`config.mk`:
```
export PLATFORM = ihp-sg13g2
export DESIGN_NAME = count_enable_ctrl_flat
export DESIGN_NICKNAME = d
export VERILOG_FILES = /design/src/rtl/count_enable_ctrl_if.sv /design/src/rtl/count_enable_ctrl.sv /design/src/flat_wrapper.sv
export SDC_FILE = /design/constraint.sdc
export NUM_CORES = 1
export LEC_CHECK = 0
export BUFFER_PORTS_ARGS = -buffer_cell sg13g2_buf_4
export CAP_MARGIN = 20
export CELL_PAD_IN_SITES_DETAIL_PLACEMENT = 1
export CELL_PAD_IN_SITES_GLOBAL_PLACEMENT = 1
export CORE_AREA = 24 24 87 90
export CTS_BUF_LIST = sg13g2_buf_16
export DETAILED_ROUTE_END_ITERATION = 6
export DIE_AREA = 0 0 111 114
export PLACE_DENSITY_LB_ADDON = 0.1
export RECOVER_POWER = 100
export SLEW_MARGIN = 20
export SYNTH_ARGS = -nofsm -noshare
export SYNTH_HDL_FRONTEND = slang
export SYNTH_SLANG_ARGS = --single-unit
```
`constraint.sdc`:
```
create_clock -name Clk -period 0.9 [get_ports Clk]
set_clock_uncertainty 0.1 [all_clocks]
set_input_delay 0.135 -clock Clk [delete_from_list [all_inputs] [get_ports Clk]]
set_output_delay 0.135 -clock Clk [all_outputs]
set_load 0.01 [all_outputs]
```
`src/rtl/count_enable_ctrl_if.sv`:
```
// Button inputs and count-enable outputs of the count-enable controller.
// The master drives the raw buttons; the slave (the controller) drives Enable/Running.
interface count_enable_ctrl_if;
  logic Btn_run;
  logic Btn_step;
  logic Enable;
  logic Running;

  modport master (
    output Btn_run,
    output Btn_step,
    input  Enable,
    input  Running
  );

  modport slave (
    input  Btn_run,
    input  Btn_step,
    output Enable,
    output Running
  );
endinterface

```
`src/rtl/count_enable_ctrl.sv`:
```
// Start/stop and single-step controller producing a prescaled count-enable pulse
// for a downstream T-flip-flop counter, with synchronised and debounced buttons.
module count_enable_ctrl #(
  parameter int DIV       = 10,
  parameter int DB_CYCLES = 4
) (
  input  logic              Clk,
  input  logic              Clr,
  count_enable_ctrl_if.slave bus
);

  localparam int PW = (DIV > 1) ? $clog2(DIV) : 1;
  localparam int CW = $clog2(DB_CYCLES);
  localparam logic [PW-1:0] PRE_LAST = PW'(DIV - 1);
  localparam logic [CW-1:0] CNT_LAST = CW'(DB_CYCLES - 1);

  localparam logic [0:0] STOPPED = 1'b0;
  localparam logic [0:0] RUN     = 1'b1;

  localparam int BTN_RUN  = 0;
  localparam int BTN_STEP = 1;

  logic [1:0]    raw;
  logic [1:0]    sync1;
  logic [1:0]    sync2;
  logic [1:0]    db;
  logic [1:0]    db_d;
  logic [1:0]    press;
  logic [CW-1:0] db_cnt [2];

  logic [0:0]    state;
  logic [PW-1:0] presc;
  logic          enable_q;

  assign raw   = {bus.Btn_step, bus.Btn_run};
  assign press = db & ~db_d;

  // Two-flop synchroniser followed by a stability-count debouncer, one lane per button.
  always_ff @(posedge Clk) begin
    if (Clr) begin
      sync1 <= '0;
      sync2 <= '0;
      db    <= '0;
      db_d  <= '0;
      // NOTE: db_cnt is a two-entry register array, not a RAM, so it is cleared with the rest.
      for (int i = 0; i < 2; i++) begin
        db_cnt[i] <= '0;
      end
    end else begin
      // NOTE: non-blocking assignments let sync1 -> sync2 -> db shift by one stage per edge.
      sync1 <= raw;
      sync2 <= sync1;
      db_d  <= db;
      for (int i = 0; i < 2; i++) begin
        if (sync2[i] == db[i]) begin
          db_cnt[i] <= '0;
        end else if (db_cnt[i] == CNT_LAST) begin
          db[i]     <= sync2[i];
          db_cnt[i] <= '0;
        end else begin
          db_cnt[i] <= db_cnt[i] + CW'(1);
        end
      end
    end
  end

  // Run/stop FSM with prescaler; a run press always beats a simultaneous step press.
  always_ff @(posedge Clk) begin
    if (Clr) begin
      state    <= STOPPED;
      presc    <= '0;
      enable_q <= 1'b0;
    end else begin
      case (state)
        STOPPED: begin
          presc <= '0;
          if (press[BTN_RUN]) begin
            state    <= RUN;
            enable_q <= 1'b0;
          end else begin
            enable_q <= press[BTN_STEP];
          end
        end
        RUN: begin
          if (press[BTN_RUN]) begin
            state    <= STOPPED;
            presc    <= '0;
            enable_q <= 1'b0;
          end else begin
            enable_q <= (presc == PRE_LAST);
            presc    <= (presc == PRE_LAST) ? '0 : presc + PW'(1);
          end
        end
        default: begin
          state    <= STOPPED;
          presc    <= '0;
          enable_q <= 1'b0;
        end
      endcase
    end
  end

  assign bus.Enable  = enable_q;
  assign bus.Running = (state == RUN);

endmodule

```
`src/flat_wrapper.sv`:
```
// flat-port wrapper written by rule: the top's interface ports become plain ports
module count_enable_ctrl_flat 
#(
  parameter int DIV       = 10,
  parameter int DB_CYCLES = 4
)
  (Clk, Clr, bus_Btn_run, bus_Btn_step, bus_Enable, bus_Running);
  count_enable_ctrl_if bus_i ();
  input  logic Clk;
  input  logic Clr;
  input wire logic [$bits(bus_i.Btn_run)-1:0] bus_Btn_run;
  input wire logic [$bits(bus_i.Btn_step)-1:0] bus_Btn_step;
  output wire logic [$bits(bus_i.Enable)-1:0] bus_Enable;
  output wire logic [$bits(bus_i.Running)-1:0] bus_Running;
  assign bus_i.Btn_run = bus_Btn_run;
  assign bus_i.Btn_step = bus_Btn_step;
  assign bus_Enable = bus_i.Enable;
  assign bus_Running = bus_i.Running;
  count_enable_ctrl #(.DIV(DIV), .DB_CYCLES(DB_CYCLES)) u_core (.Clk(Clk), .Clr(Clr), .bus(bus_i));
endmodule
```
## After elaboration in Yosys (flattened, before gate mapping)

Memories as Yosys holds them, arrays and structs flattened.
Cells that the tools add are included.

- Flip-flop bits (word level): 14
- Latch bits: 0
- Memories kept: 1
- Logic and storage cells: 69
- Memory bits (read-only): 0
- Memory bits (writable): 4
- Output and inout bits: 2
- Input port bits: 4

- $add $sub $neg: 3
- $mul: 0
- Mux-type cells: 39
- Shift operators: 0
- Divide/modulo/power cells: 0
- Equality and inequality tests: 5
- $lt $le $gt $ge: 0
- Reductions and logical operators: 2
- Bitwise operators: 11

Memory list:

| name | words | width | rd ports | clocked after memory_dff | wr ports | RTL line | RTL |
|---|---|---|---|---|---|---|---|
| u_core.db_cnt | 2 | 2 | 2 | 0 | 2 | count_enable_ctrl.sv:29 | `logic [CW-1:0] db_cnt [2];` |

Operators with widths:

| cell | count |
|---|---|
| 1-bit two-way mux | 28 |
| 2-bit two-way mux | 6 |
| 4-bit two-way mux | 2 |
| 4-bit one-hot mux with 2 select lines | 1 |
| 1-bit OR | 6 |
| 2-bit by 1-bit adder with 2-bit output, second input constant | 2 |
| 4-bit by 1-bit adder with 4-bit output, second input constant | 1 |
| 2-bit equality test, second input constant | 2 |
| 4-bit equality test, second input constant | 1 |
| 1-bit one-hot mux with 2 select lines | 2 |
| 2-bit AND reduction | 2 |
| 1-bit inverter | 3 |
| 2-bit AND | 1 |
| 1-bit equality test | 2 |
| 2-bit inverter | 1 |

## Depth between registers and ports, before layout

Gate-level depths: netlist of run 1.

- Depth after elaboration: 7
- Depth in mapped cells: 3
- Gate-level depth less buffers: 3

## Worst setup path before layout of run 1

No wires, ideal clock.

- Path type: register to register
- Start point: register u_core.presc[3]
- End point: register u_core.enable_q (netlist: u_core.bus.Enable)
- Period minus slack after synthesis: 0.686 ns
- Arrival: 0.462 ns
- Cell stages (with the launch flop): 4
- Setup time: 0.123 ns
- Path buffers: 0
- Data required time: 0.677 ns
- Path slack: 0.214 ns
- Path through: dfrbpq_1 nor2b_1 nand3_1 a21oi_1

- Word-level cells in the longest chain between the ends: 3

Ends and longest elaborated chain:

| element | RTL line | RTL |
|---|---|---|
| start, declared | count_enable_ctrl.sv:32 | `logic [PW-1:0] presc;` |
| start signal, assigned | count_enable_ctrl.sv:91 | `presc <= (presc == PRE_LAST) ? '0 : presc + PW'(1);` |
| 4-bit equality test | count_enable_ctrl.sv:90 | `enable_q <= (presc == PRE_LAST);` |
| 1-bit two-way mux | count_enable_ctrl.sv:85 | `if (press[BTN_RUN]) begin` |
| 1-bit one-hot mux with 2 select lines | count_enable_ctrl.sv:74 | `case (state)` |
| end signal, assigned | count_enable_ctrl.sv:81 | `enable_q <= press[BTN_STEP];` |
| end signal, assigned | count_enable_ctrl.sv:90 |  |
| end, declared | count_enable_ctrl.sv:33 | `logic enable_q;` |

Every way passes these cells.
A chain may end at the register's enable or synchronous reset.

## Worst setup path after layout of run 1

- Start point: register u_core.db[0]
- End point: register u_core.presc[1]

- Word-level cells in the longest chain between the ends: 3

Ends and longest elaborated chain:

| element | RTL line | RTL |
|---|---|---|
| start, declared | count_enable_ctrl.sv:26 | `logic [1:0] db;` |
| start signal, assigned by index | count_enable_ctrl.sv:58 | `db[i] <= sync2[i];` |
| 2-bit AND | count_enable_ctrl.sv:36 | `assign press = db & ~db_d;` |
| 4-bit two-way mux | count_enable_ctrl.sv:85 |  |
| 4-bit one-hot mux with 2 select lines | count_enable_ctrl.sv:74 |  |

Every way passes these cells.

==> results, run 1 <==
- Prior to clock tree synthesis, the placed netlist has a worst setup slack of roughly 0.13 ns.
- The initial standard-cell utilization of the core is 0.351.
- The clock network fraction of total power is 0.488.
- Once the clock tree was built, the resizer swapped 0 gates to a different size.
- The ratio of routed vias to standard cells is 4.80.
- The startpoint identified for the worst hold timing path is bus_Btn_step.
- Routability-driven placement finished with a final weighted congestion of about 0.47.
- The number of routed nets with antenna violations is 0.
- The multi-input combinational cells in the finished layout cover a total of approximately 430 um^2.
- Compared with the post-synthesis result, the final layout area differs by 31.4%.
- After layout, the worst setup slack is around 0.11 ns.
- Setup violations remaining at the end of the flow were counted as 0.
- Setup repair after global routing left no endpoint under its margin.
- Buffers placed on the I/O ports in this run total 5.
- The startpoint type of the worst setup path is a flop.
- The number of max-fanout violations in the final report is 0.
- Entering global routing, the biggest net connects 9 pins.
- The floorplan step set the die width to between 100 and 150 um.
- The top achievable clock speed is 1.27 GHz.
- The biggest area contributor in the post-synthesis netlist is dfrbpq_1.
- After filler insertion, the fill cell instance count of the layout stands at 262.
- The via count of the first global-routing pass is 516.
- The relative contribution of sequential cells to total power is 0.499.
- The TritonCTS clock tree is built.
- The number of instances in the synthesized netlist is 66.
- Synthesis instantiated 18 different standard cells from the library.
- The floorplan die area is 12700 um^2.
- Data on the critical path is required at its endpoint by 0.80 ns.
- For this run the aggregate overflow at the end of global routing stands at 0.
- The count of pins over their slew limit was 0.
- Dividing the final minimum period by the clock period gives 0.873.
- The count of hold-fix buffers inserted at cts is 0.
- The tap cell instance count is 0.
- The wire length per cell after detailed routing is 17.2 um.
- The remaining routing DRC violations is 0.
- The total wire length after detailed routing is 1.64 mm.
- The total number of vias is 456.
- The share of the synthesized area in the top cell type is 0.660.
- After synthesis, the cell types taking the most area are dfrbpq_1 (66%), nor2b_1 (6.8%), xnor2_1 (5.4%).
- For this run, the register share of the synthesized area comes to 0.660.
- Summing all placed instances gives a cell area of about 1500 um^2.
- The first-pass GRT wire length is 2.82 mm.
- The depth of the worst hold-timing path is 2.
- The HPWL reported at the end of detailed placement is 1.24 mm.
- Across the VDD grid, the largest voltage drop is 6360 uV.
- The number of flip-flops and latches in the synthesized netlist is 18.
- The placement row count is 16.
- The maximum clock path buffer count is 2.
- The clock root buffer master is buf_16.
- The sequential cell area is 882 um^2.
- The number of cells after detailed placement is 88.
- The maximum fanout encountered on the critical timing path is 4.
- The number of sinks handled by clock tree synthesis is 18.
- The post-CTS repair timing setup buffer count is 0.
- The area of the mapped netlist is 1340 um^2.
- The number of H-tree levels is 2.
- The core region is approximately 3800 um^2.
- For this run, the detailed router's first-pass iteration total came to 2.
- The number of antenna diodes in the final layout is 0.
- A synthesized cell averages 20.2 um^2.
- The final standard cell count with taps included and fillers excluded is 95.
- For the pin with the worst max-slew slack, the measured transition is 0.168 ns.
- In this run the tightest slew margin relative to its limit is 0.933.
- The most used flip-flop cell after synthesis is dfrbpq_1.
- The worst hold-check path type is in2reg.
- STA classifies the critical path endpoint as a flop.
- Clock tree synthesis inserted a total of 5 buffers.
- The startpoint identified for the worst register-to-register timing path is u_core.db[0]$_SDFFE_PP0P_.
- The switching power is 283 uW.
- The final layout contains 99 nets.
- The run finished with clean final reports.
- In this run the static leakage power is about 0.13 uW.
- In the final timing run, aggregate negative setup slack is 0 ns.
- The clock reaches the later pin of the worst-skew pair after 0.13 ns.
- For this run, the total global-route usage over all layers was measured as 0.0222.
- The clock period could shrink to just under 0.8 ns.
- Counting cells, the worst reg-to-reg path comes to 3.
- Internal power comes to 1920 uW.
- The clock-pin slew on the worst setup and hold paths is 0.02 ns.
- Data on the critical path arrives at its endpoint at just under 0.7 ns.
- The number of DRC markers in iteration 0 is 14.
- For this run, the number of Yosys warnings is 1.
- The final hold violation count was 0.
- The initial antenna violation count is 0.
- The type of the worst setup path is reg2reg.
- The count of max-cap constraint violations is 0.
- 6 I/O pins were placed.
- Once layout is done, the placed cells without fillers occupy 1750 um^2.
- After synthesis, the most frequently instantiated cells are dfrbpq_1 (18), nor2b_1 (10), nand2_1 (6).
- Tracing the worst setup path back leads to its startpoint at u_core.db[0]$_SDFFE_PP0P_.
- In the final layout, the share of cells above drive strength 1 is 0.0842.
- Of the total power, the share spent switching nets is 0.128.
- Of the total power, combinational logic draws 0.013.
- From bottom edge to top edge, the die measures between 100 and 150 um.
- Dividing total power by cell area gives a power density of 1260 nW/um^2.
- dfrbpq_1 is the most common cell in the netlist.
==> layout make-up <==
cell class,count,share of cell area
sequential,18,0.503
multi-input combinational,45,0.247
clock buffer,5,0.129
tie,18,0.0745
timing repair buffer,6,0.0372
clock inverter,2,0.00620
inverter,1,0.00310
==> final timing paths <==
check	end	slack, ns
setup / recovery	u_core.presc[1]$_SDFF_PP0_	0.11
hold / removal	u_core.sync1[1]$_SDFF_PP0_	0.05
setup reg to reg	u_core.presc[1]$_SDFF_PP0_	0.11
hold reg to reg	u_core.sync2[0]$_SDFF_PP0_	0.16
==> metal layers <==
layer,global-route usage,wire length (um)
Metal3,0.0369,748
Metal2,0.0540,887
Metal5,0,0
Metal4,0,0
==> power groups by stage <==
stage | Clock [uW] | Combinational [uW] | Sequential (uW)
CTS | 1100 | 30.8 | 1100
detailed placement | 0 | 30.7 | 1110
floorplan | 0 | 19.6 | 1110
global route | 1130 | 33.8 | 1100
finish | 1080 | 29.4 | 1100
global placement | 0 | 30.6 | 1110
==> kinds of logic (layout without fill, tap and decap cells) <==
kind of cell,after synthesis,count (layout),share of synthesized area
and+or+nand+nor,32,32,0.211
buffers and inverters,2,14,0.00951
other,1,18,0.00543
DFF,18,18,0.660
AOI/OAI and AO/OA,7,7,0.0489
xor gates and xnor gates,6,6,0.0652
==> state kept, by name, indices dropped and copies added (netlist names) <==
register,count
u_core.db,2
u_core.presc,4
u_core.db_cnt,4
u_core.db_d,2
u_core.sync1,2
u_core.bus.Running,1
u_core.bus.Enable,1
u_core.sync2,2
==> worst max-delay path: stages, from the launching register on <==
cell	delay (ns)
dfrbpq_1	0.20
nand2b_2	0.06
nand3b_1	0.17
a21oi_1	0.11
==> cell usage in the layout (no fill, tap or decap) <==
master,count
nand2b_1,2
tiehi,18
nor2_1,4
o21ai_1,1
inv_1,3
nor2b_1,10
buf_4,2
nand3_1,3
xor2_1,1
a22oi_1,1
xnor2_1,5
dlygate4sd2_1,1
dfrbpq_1,18
buf_1,3
nor3_1,4
and2_1,1
nand3b_1,1
buf_16,5
nand2b_2,1
nand2_1,6
a21oi_1,5
==> stage by stage <==
step                      hold slack [ns]  utilization  power (uW)
after global placement              0.148        0.403        1140
after floorplan                    0.0931            -        1130
after CTS                          0.0470        0.465        2230
after global routing               0.0523        0.461        2270
final                              0.0535        0.461        2210
after detailed placement            0.152        0.403        1140
No activity file was read; power rests on OpenSTA's default activity.
==> run 2, diff against run 1 <==
ABC_AREA = 1   (was unset)
HOLD_SLACK_MARGIN = 0.08   (was unset)
==> results, run 2 <==
- The number of primary I/O pins is 6 (unchanged).
- The final hold violation count was 0 (unchanged).
- The worst setup slack before clock tree synthesis is 0.109 ns (-0.0250 ns).
- The number of H-tree levels is 2 (unchanged).
- Compared with the post-synthesis result, the final layout area differs by 32.9%.
- The total of fill cells in the finished design came to 255 (-2.7%).
- STA classifies the critical path startpoint as an input pin.
- The type of the worst setup path is in2reg.
- Yosys instantiated no cell more often than dfrbpq_1.
- The first-pass GRT wire length was 3.08 mm (+9.4%).
- The leakage component of the power was 0.127 uW (-0.80%).
- The sequential cell area fraction in the yosys report is 0.653 (-0.00712).
- The tap cell instance count is 0 (unchanged).
- In the layout the commonest cells are dfrbpq_1 (18), tiehi (18), nor2_1 (15), nor2b_1 (6), inv_1 (6).
- The setup TNS after final layout was 0 ns (unchanged).
- The total routing resource utilization after global routing is 0.0240 (+0.00181).
- The library cell contributing the largest single delay on the critical path is dlygate4sd3_1.
- The share of final-layout standard cells stronger than drive strength 1 came to 0.108 (+0.0236).
- In the post-synthesis netlist, the biggest area contributors are dfrbpq_1 (65%), nor2_1 (8.1%), nor2b_1 (4.0%).
- The maximum clock path buffer count is 2 (unchanged).
- The wire length per cell after detailed routing came to 17.0 um (-1.2%).
- The setup violation total in the final timing report was 0 (unchanged).
- The final weighted congestion in routability-driven placement came to 0.477 (+1.5%).
- The biggest cell delay along the critical path is 0.41 ns (+0.21 ns).
- The ratio of routed vias to standard cells is 4.48 (-6.7%).
- The die extent in y is 114 um (unchanged).
- The total inserted antenna cells is 0 (unchanged).
- The initial standard-cell utilization of the core is 0.355 (+0.00382).
- The HPWL reported at the end of detailed placement is 1.25 mm (+0.69%).
- The setup slack after layout was 0.105 ns (-0.00884 ns).
- The remaining routing DRC violations came to 0 (unchanged).
- The flow ran to the end, and the final reports show no timing, DRC or antenna violations.
- The share of the synthesized area in the top cell type is 0.653 (-0.00712).
- Traced cell by cell, the critical path runs through buf_1 > dlygate4sd3_1 > nor2_1.
- The maximum fanout encountered on the critical timing path is 5 (+1).
- The via count of the first global-routing pass is 531 (+2.9%).
- The transition time of the tightest slew-check pin is 0.127 ns (-0.0402 ns).
- The path class of the tightest hold or removal check is reg2reg.
- The footprint of the multi-input gates is 401 um^2 (-7.5%).
- The floorplan die area was 12700 um^2 (unchanged).
- The post-route fraction of the period consumed by the critical path was 0.883 (+0.00982).
- The post-synthesis average cell area is 19.3 um^2 (-4.7%).
- The number of max-fanout violations in the final report was 0 (unchanged).
- The maximum ir drop on the vdd rail is 5280 uV (-17%).
- The length of routed wiring on Metal2 is 914 um (+3.0%).
- The total core area came to 3800 um^2 (unchanged).
- The power density over the cells is 1240 nW/um^2 (-1.5%).
- The largest delay contributor family on the critical path is buffers and inverters.
- The tree is rooted in a buf_16.
- The port buffer count came to 5 (unchanged).
- The insertion delay to the later sink of the worst-skew pair is 0.13 ns (about the same).
- The Metal4 wire length was 0 um (unchanged).
- The sort of element at the end of the critical path is a flop.
- The detailed-routing iteration count for the pre-antenna-repair pass is 4 (+2).
- The number of warning messages in the yosys log is 1 (unchanged).
- The buffers plus inverters on the worst setup path was 2 (+2).
- The TritonCTS buffer count is 5 (unchanged).
- The initial antenna violation count is 0 (unchanged).
- The worst endpoint required time was 0.81 ns (about the same).
- The count of pins over their slew limit came to 0 (unchanged).
- The sequential cell area is 882 um^2 (unchanged).
- The number of sinks handled by clock tree synthesis is 18 (unchanged).
- The area of the mapped netlist is 1350 um^2 (+1.1%).
- The width of the die is 111 um (unchanged).
- The clock-pin slew on the worst setup and hold paths is 0.02 ns (about the same).
- The time the worst path needs with I/O delays and setup is 0.795 ns (+0.00884 ns).
- The unique cell type count in the Yosys netlist is 18 (unchanged).
- The total number of nets in the final design was 106 (+7.1%).
- The total number of vias is 457 (+0.22%).
- The number of instances in the synthesized netlist is 70 (+6.1%).
- The post-CTS repair timing setup buffer count is 0 (unchanged).
- The total wire length after detailed routing came to 1.74 mm (+6.1%).
- The biggest area contributor in the post-synthesis netlist is dfrbpq_1.
- The most used flip-flop cell after synthesis is dfrbpq_1.
- The leftover overflow at the end of global routing is 0 (unchanged).
- The count of max-cap constraint violations came to 0 (unchanged).
- The worst-case headroom to the max-slew limit was 0.949 (+0.0160).
- In the synthesized netlist, the cells that appear most often are dfrbpq_1 (18), nor2_1 (15), nor2b_1 (6).
- The length of routed Metal3 wiring came to 821 um (+9.8%).
- The post-layout total power came to 2220 uW (+0.73%).
- The placement row count is 16 (unchanged).
- The top achievable clock speed is 1.26 GHz (-1.1%).
- The number of routed nets with antenna violations was 0 (unchanged).
- The uppermost layer routed is Metal3.
- Setup repair after global routing left no endpoint under its margin.
- The maximum number of pins on one net before global-route repair is 6 (-3).
- The arrival time reported for the critical path endpoint is 0.71 ns (+0.03 ns).
- The number of DRC markers in iteration 0 is 11 (-3).
- The number of flip-flops and latches in the synthesized netlist is 18 (unchanged).
- The largest registers in the layout are u_core.db_cnt: 4 flops, u_core.presc: 4 flops.
- TritonCTS built the clock tree.
## run 2: layer usage
metal | vias up | global-route usage
Metal1 | 279 | -
Metal2 | 178 | 0.0586
Metal3 | 0 | 0.0398
Metal4 | 0 | 0
Metal5 | - | 0
## run 2: worst paths after layout
path | from | to | slack (ns) | depth (start not counted)
worst max register to register | u_core.presc[0]$_SDFF_PP0_ | u_core.presc[1]$_SDFF_PP0_ | 0.11 | 5
worst min-delay path | u_core.sync1[0]$_SDFF_PP0_ | u_core.sync2[0]$_SDFF_PP0_ | 0.16 | 1
worst max-delay path | Clr | u_core.db_d[1]$_SDFF_PP0_ | 0.11 | 3
worst min register to register | u_core.sync1[0]$_SDFF_PP0_ | u_core.sync2[0]$_SDFF_PP0_ | 0.16 | 1
## run 2: cells by family (layout without fill, tap and decap cells)
family | count (synthesis) | in the layout | synth area share
xor+xnor | 4 | 4 | 0.0430
flops | 18 | 18 | 0.653
compound gates | 6 | 6 | 0.0403
buf+inv | 7 | 22 | 0.0444
simple gates | 34 | 34 | 0.214
other cells | 1 | 18 | 0.00538
## run 2: stage by stage
stage | hold WS [ns] | instance area [um^2] | std cells | util
finish | 0.157 | 1790 | 102 | 0.472
global route | 0.166 | 1790 | 102 | 0.472
CTS | 0.126 | 1820 | 102 | 0.478
detailed placement | 0.151 | 1530 | 92 | 0.402
global placement | 0.149 | 1530 | 92 | 0.402
floorplan | 0.124 | 1470 | 87 | -
## run 2: worst register-to-register path, delay by kind of cell, from the launching register on
kind / cells / stage delay [ns]
DFF: 1 / 0.21
and+or+nand+nor: 4 / 0.31
buffers and inverters: 1 / 0.05
## run 2: what timing repair did
action / CTS / global route
hold endpoints to repair: 3 / 0
hold buffers: 3 / 0
resized for setup: 0 / 0
## run 2: final cells by class
type                            instances  share of cell area
Clock buffer                            5               0.126
Clock inverter                          2             0.00607
Inverter                                6              0.0202
Multi-Input combinational cell         44               0.223
Sequential cell                        18               0.491
Tie cell                               18              0.0728
Timing Repair Buffer                    9              0.0597
## run 2: report_power, final
group | switching, uW | internal, uW
logic | 18.7 | 17.8
registers | 2.76 | 1100
clock network | 272 | 814
==> run 3, diff against run 2 <==
CORE_AREA = 20 20 83 86   (was 24 24 87 90)
DIE_AREA = 0 0 103 106   (was 0 0 111 114)
==> results, run 3 (same netlist as run 2, synthesis figures left out) <==
- The TritonCTS buffer count was 5 (unchanged).
- The worst endpoint required time is 0.81 ns (about the same).
- The post-CTS repair timing setup buffer count is 0 (unchanged).
- The maximum ir drop on the vdd rail is 9230 uV (+75%).
- The via count of the first global-routing pass is 464 (-13%).
- The number of cells after detailed placement is 92 (unchanged).
- The setup slack after layout is 0.0596 ns (-0.0454 ns).
- The tap cell instance count is 0 (unchanged).
- The wire length per cell after detailed routing was 16.5 um (-3.3%).
- The initial antenna violation count was 0 (unchanged).
- The die extent in y is 106 um (-7.0%).
- The post-route fraction of the period consumed by the critical path is 0.934 (+0.0504).
- The maximum clock path buffer count is 2 (unchanged).
- The reg-to-reg setup timing slack is 0.10 ns (about the same).
- The time the worst path needs with I/O delays and setup is 0.840 ns (+0.0454 ns).
- Relative to the synthesized area, the layout overhead comes to 33.5%.
- The internal power summed over all cells came to 1930 uW (about the same).
- The clock network fraction of total power is 0.486 (-0.003).
- The final weighted congestion in routability-driven placement was 0.474 (-0.67%).
- The insertion delay to the later sink of the worst-skew pair was 0.13 ns (about the same).
- The worst setup path is launched from an input pin.
- The combinational share of power is 0.017 (about the same).
- The initial standard-cell utilization of the core is 0.358 (+0.00273).
- The leakage component of the power is 0.125 uW (-0.87%).
- The critical path is of the in2reg type.
- The number of primary I/O pins is 6 (unchanged).
- The switching power was 283 uW (-3.8%).
- In this run the critical register-to-register path is launched from u_core.db[0]$_SDFFE_PP0P_.
- The maximum fanout encountered on the critical timing path is 1 (-4).
- The worst-case headroom to the max-slew limit was 0.941 (-0.00823).
- The relative contribution of sequential cells to total power came to 0.497 (+0.002).
- The final hold violation count is 0 (unchanged).
- The worst hold slack across all endpoints was 0.155 ns (-0.00174 ns).
- The total number of nets in the final design is 106 (unchanged).
- The clock-pin slew on the worst setup and hold paths is 0.02 ns (about the same).
- The depth of the worst hold-timing path came to 1 (unchanged).
- Setup repair after global routing left no endpoint under its margin.
- The count of hold-fix buffers inserted at cts is 3 (unchanged).
- The setup TNS after final layout came to 0 ns (unchanged).
- The total wire length after detailed routing is 1.68 mm (-3.3%).
- The capture endpoint of the worst hold path is u_core.sync2[0]$_SDFF_PP0_.
- The transition time of the tightest slew-check pin is 0.148 ns (+0.0206 ns).
- The placement row count is 16 (unchanged).
- The number of DRC markers in iteration 0 was 17 (+6).
- The worst hold-check path type is reg2reg.
- The top achievable clock speed is 1.19 GHz (-5.4%).
- The setup violation total in the final timing report is 0 (unchanged).
- The number of sinks handled by clock tree synthesis was 18 (unchanged).
- The number of H-tree levels is 2 (unchanged).
- The final standard cell count with taps included and fillers excluded came to 102 (unchanged).
- The number of cells upsized or downsized after cts was 0 (unchanged).
- The switching power as a share of total power is 0.128 (-0.00442).
- The leftover overflow at the end of global routing came to 0 (unchanged).
- The post-layout total power is 2210 uW (-0.50%).
- The total number of vias is 459 (+0.44%).
- The worst register-to-register path ends at u_core.presc[0]$_SDFF_PP0_.
- The arrival time reported for the critical path endpoint is 0.76 ns (+0.05 ns).
- The worst reg2reg path depth is 5 (unchanged).
- The maximum number of pins on one net before global-route repair is 6 (unchanged).
- The total of fill cells in the finished design is 250 (-2.0%).
- The first-pass GRT wire length is 2.79 mm (-9.6%).
- The sequential cell area is 882 um^2 (unchanged).
- The count of pins over their slew limit was 0 (unchanged).
- The total core area came to 3770 um^2 (-0.76%).
- The total routing resource utilization after global routing is 0.0264 (+0.00240).
- STA classifies the critical path endpoint as a flop.
- In this run the most critical hold path is launched from u_core.sync1[0]$_SDFF_PP0_.
- In the layout the commonest cells are dfrbpq_1 (18), tiehi (18), nor2_1 (15), nor2b_1 (6), inv_1 (6).
- The ratio of routed vias to standard cells is 4.50 (+0.44%).
- The number of routed nets with antenna violations is 0 (unchanged).
- The flow ran to the end, and the final reports show no timing, DRC or antenna violations.
- The remaining routing DRC violations was 0 (unchanged).
- The HPWL reported at the end of detailed placement is 1.21 mm (-2.7%).
- The power density over the cells came to 1230 nW/um^2 (-0.90%).
- The number of max-fanout violations in the final report is 0 (unchanged).
- The tree is rooted in a buf_16.
- The width of the die is 103 um (-7.2%).
- The floorplan die area is 10900 um^2 (-14%).
- The total inserted antenna cells was 0 (unchanged).
- The count of max-cap constraint violations is 0 (unchanged).
- In the final layout, the registers with the most flip-flops are u_core.db_cnt: 4 flops, u_core.presc: 4 flops.
- The footprint of the multi-input gates came to 394 um^2 (-1.8%).
- The share of final-layout standard cells stronger than drive strength 1 came to 0.0980 (-0.00980).
- TritonCTS built the clock tree.
- The worst setup slack before clock tree synthesis is 0.0969 ns (-0.0116 ns).
- The port buffer count is 5 (unchanged).
- The detailed-routing iteration count for the pre-antenna-repair pass is 2 (-2).
-- run 3: cell types whose count changed in the layout (fill, tap and decap cells not counted) --
cell / change
buf_1: -2
dlygate4sd2_1: +3
nor3_2: -1
nor3_1: +1
dlygate4sd1_1: -1
-- run 3: layout make-up --
class,instances,area share
clock buffers,5,0.126
tie cells,18,0.0725
multi-input cells,44,0.219
inverters,6,0.0201
flip-flops and latches,18,0.489
repair buffers,9,0.0675
clock inverters,2,0.00604
-- run 3: how the worst max path moves through the flow --
| stage | startpoint | end | slack (ns) | depth (start not counted) |
|---|---|---|---|---|
| detailed placement | u_core.presc[0]$_SDFF_PP0_ | u_core.presc[0]$_SDFF_PP0_ | 0.1 | 5 |
| global route | u_core.db[0]$_SDFFE_PP0P_ | u_core.presc[2]$_SDFF_PP0_ | 0.02 | 5 |
| CTS | u_core.presc[0]$_SDFF_PP0_ | u_core.presc[0]$_SDFF_PP0_ | 0.09 | 5 |
| global placement | u_core.presc[0]$_SDFF_PP0_ | u_core.presc[0]$_SDFF_PP0_ | 0.11 | 5 |
| floorplan | u_core.bus.Running$_SDFF_PP0_ | u_core.presc[0]$_SDFF_PP0_ | 0.19 | 4 |
| finish | bus_Btn_run | u_core.sync1[0]$_SDFF_PP0_ | 0.06 | 3 |
-- run 3: worst max-delay path, cell delays in order --
cell,delay [ns]
dlygate4sd3_1,0.35
dlygate4sd2_1,0.20
nor2b_1,0.06
-- run 3: per-layer routing --
layer	vias to the layer above	track usage	wire length, um
Metal3	0	0.0405	756
Metal4	0	0	0
Metal2	176	0.0694	923
Metal1	283	-	-
Metal5	-	0	0
-- run 3: power by group through the flow --
stage          sequential [uW]  clock [uW]  combinational (uW)
2_1_floorplan             1110           0                24.6
3_3_place_gp              1110           0                30.6
3_5_place_dp              1110           0                31.1
4_1_cts                   1100        1100                39.3
5_1_grt                   1100        1130                42.6
6_report                  1100        1070                37.2
-- run 3: metrics by stage --
step / instance area [um^2] / utilization
2_1_floorplan: 1470 / -
3_3_place_gp: 1530 / 0.405
3_5_place_dp: 1530 / 0.405
4_1_cts: 1820 / 0.481
5_1_grt: 1800 / 0.477
6_report: 1800 / 0.477
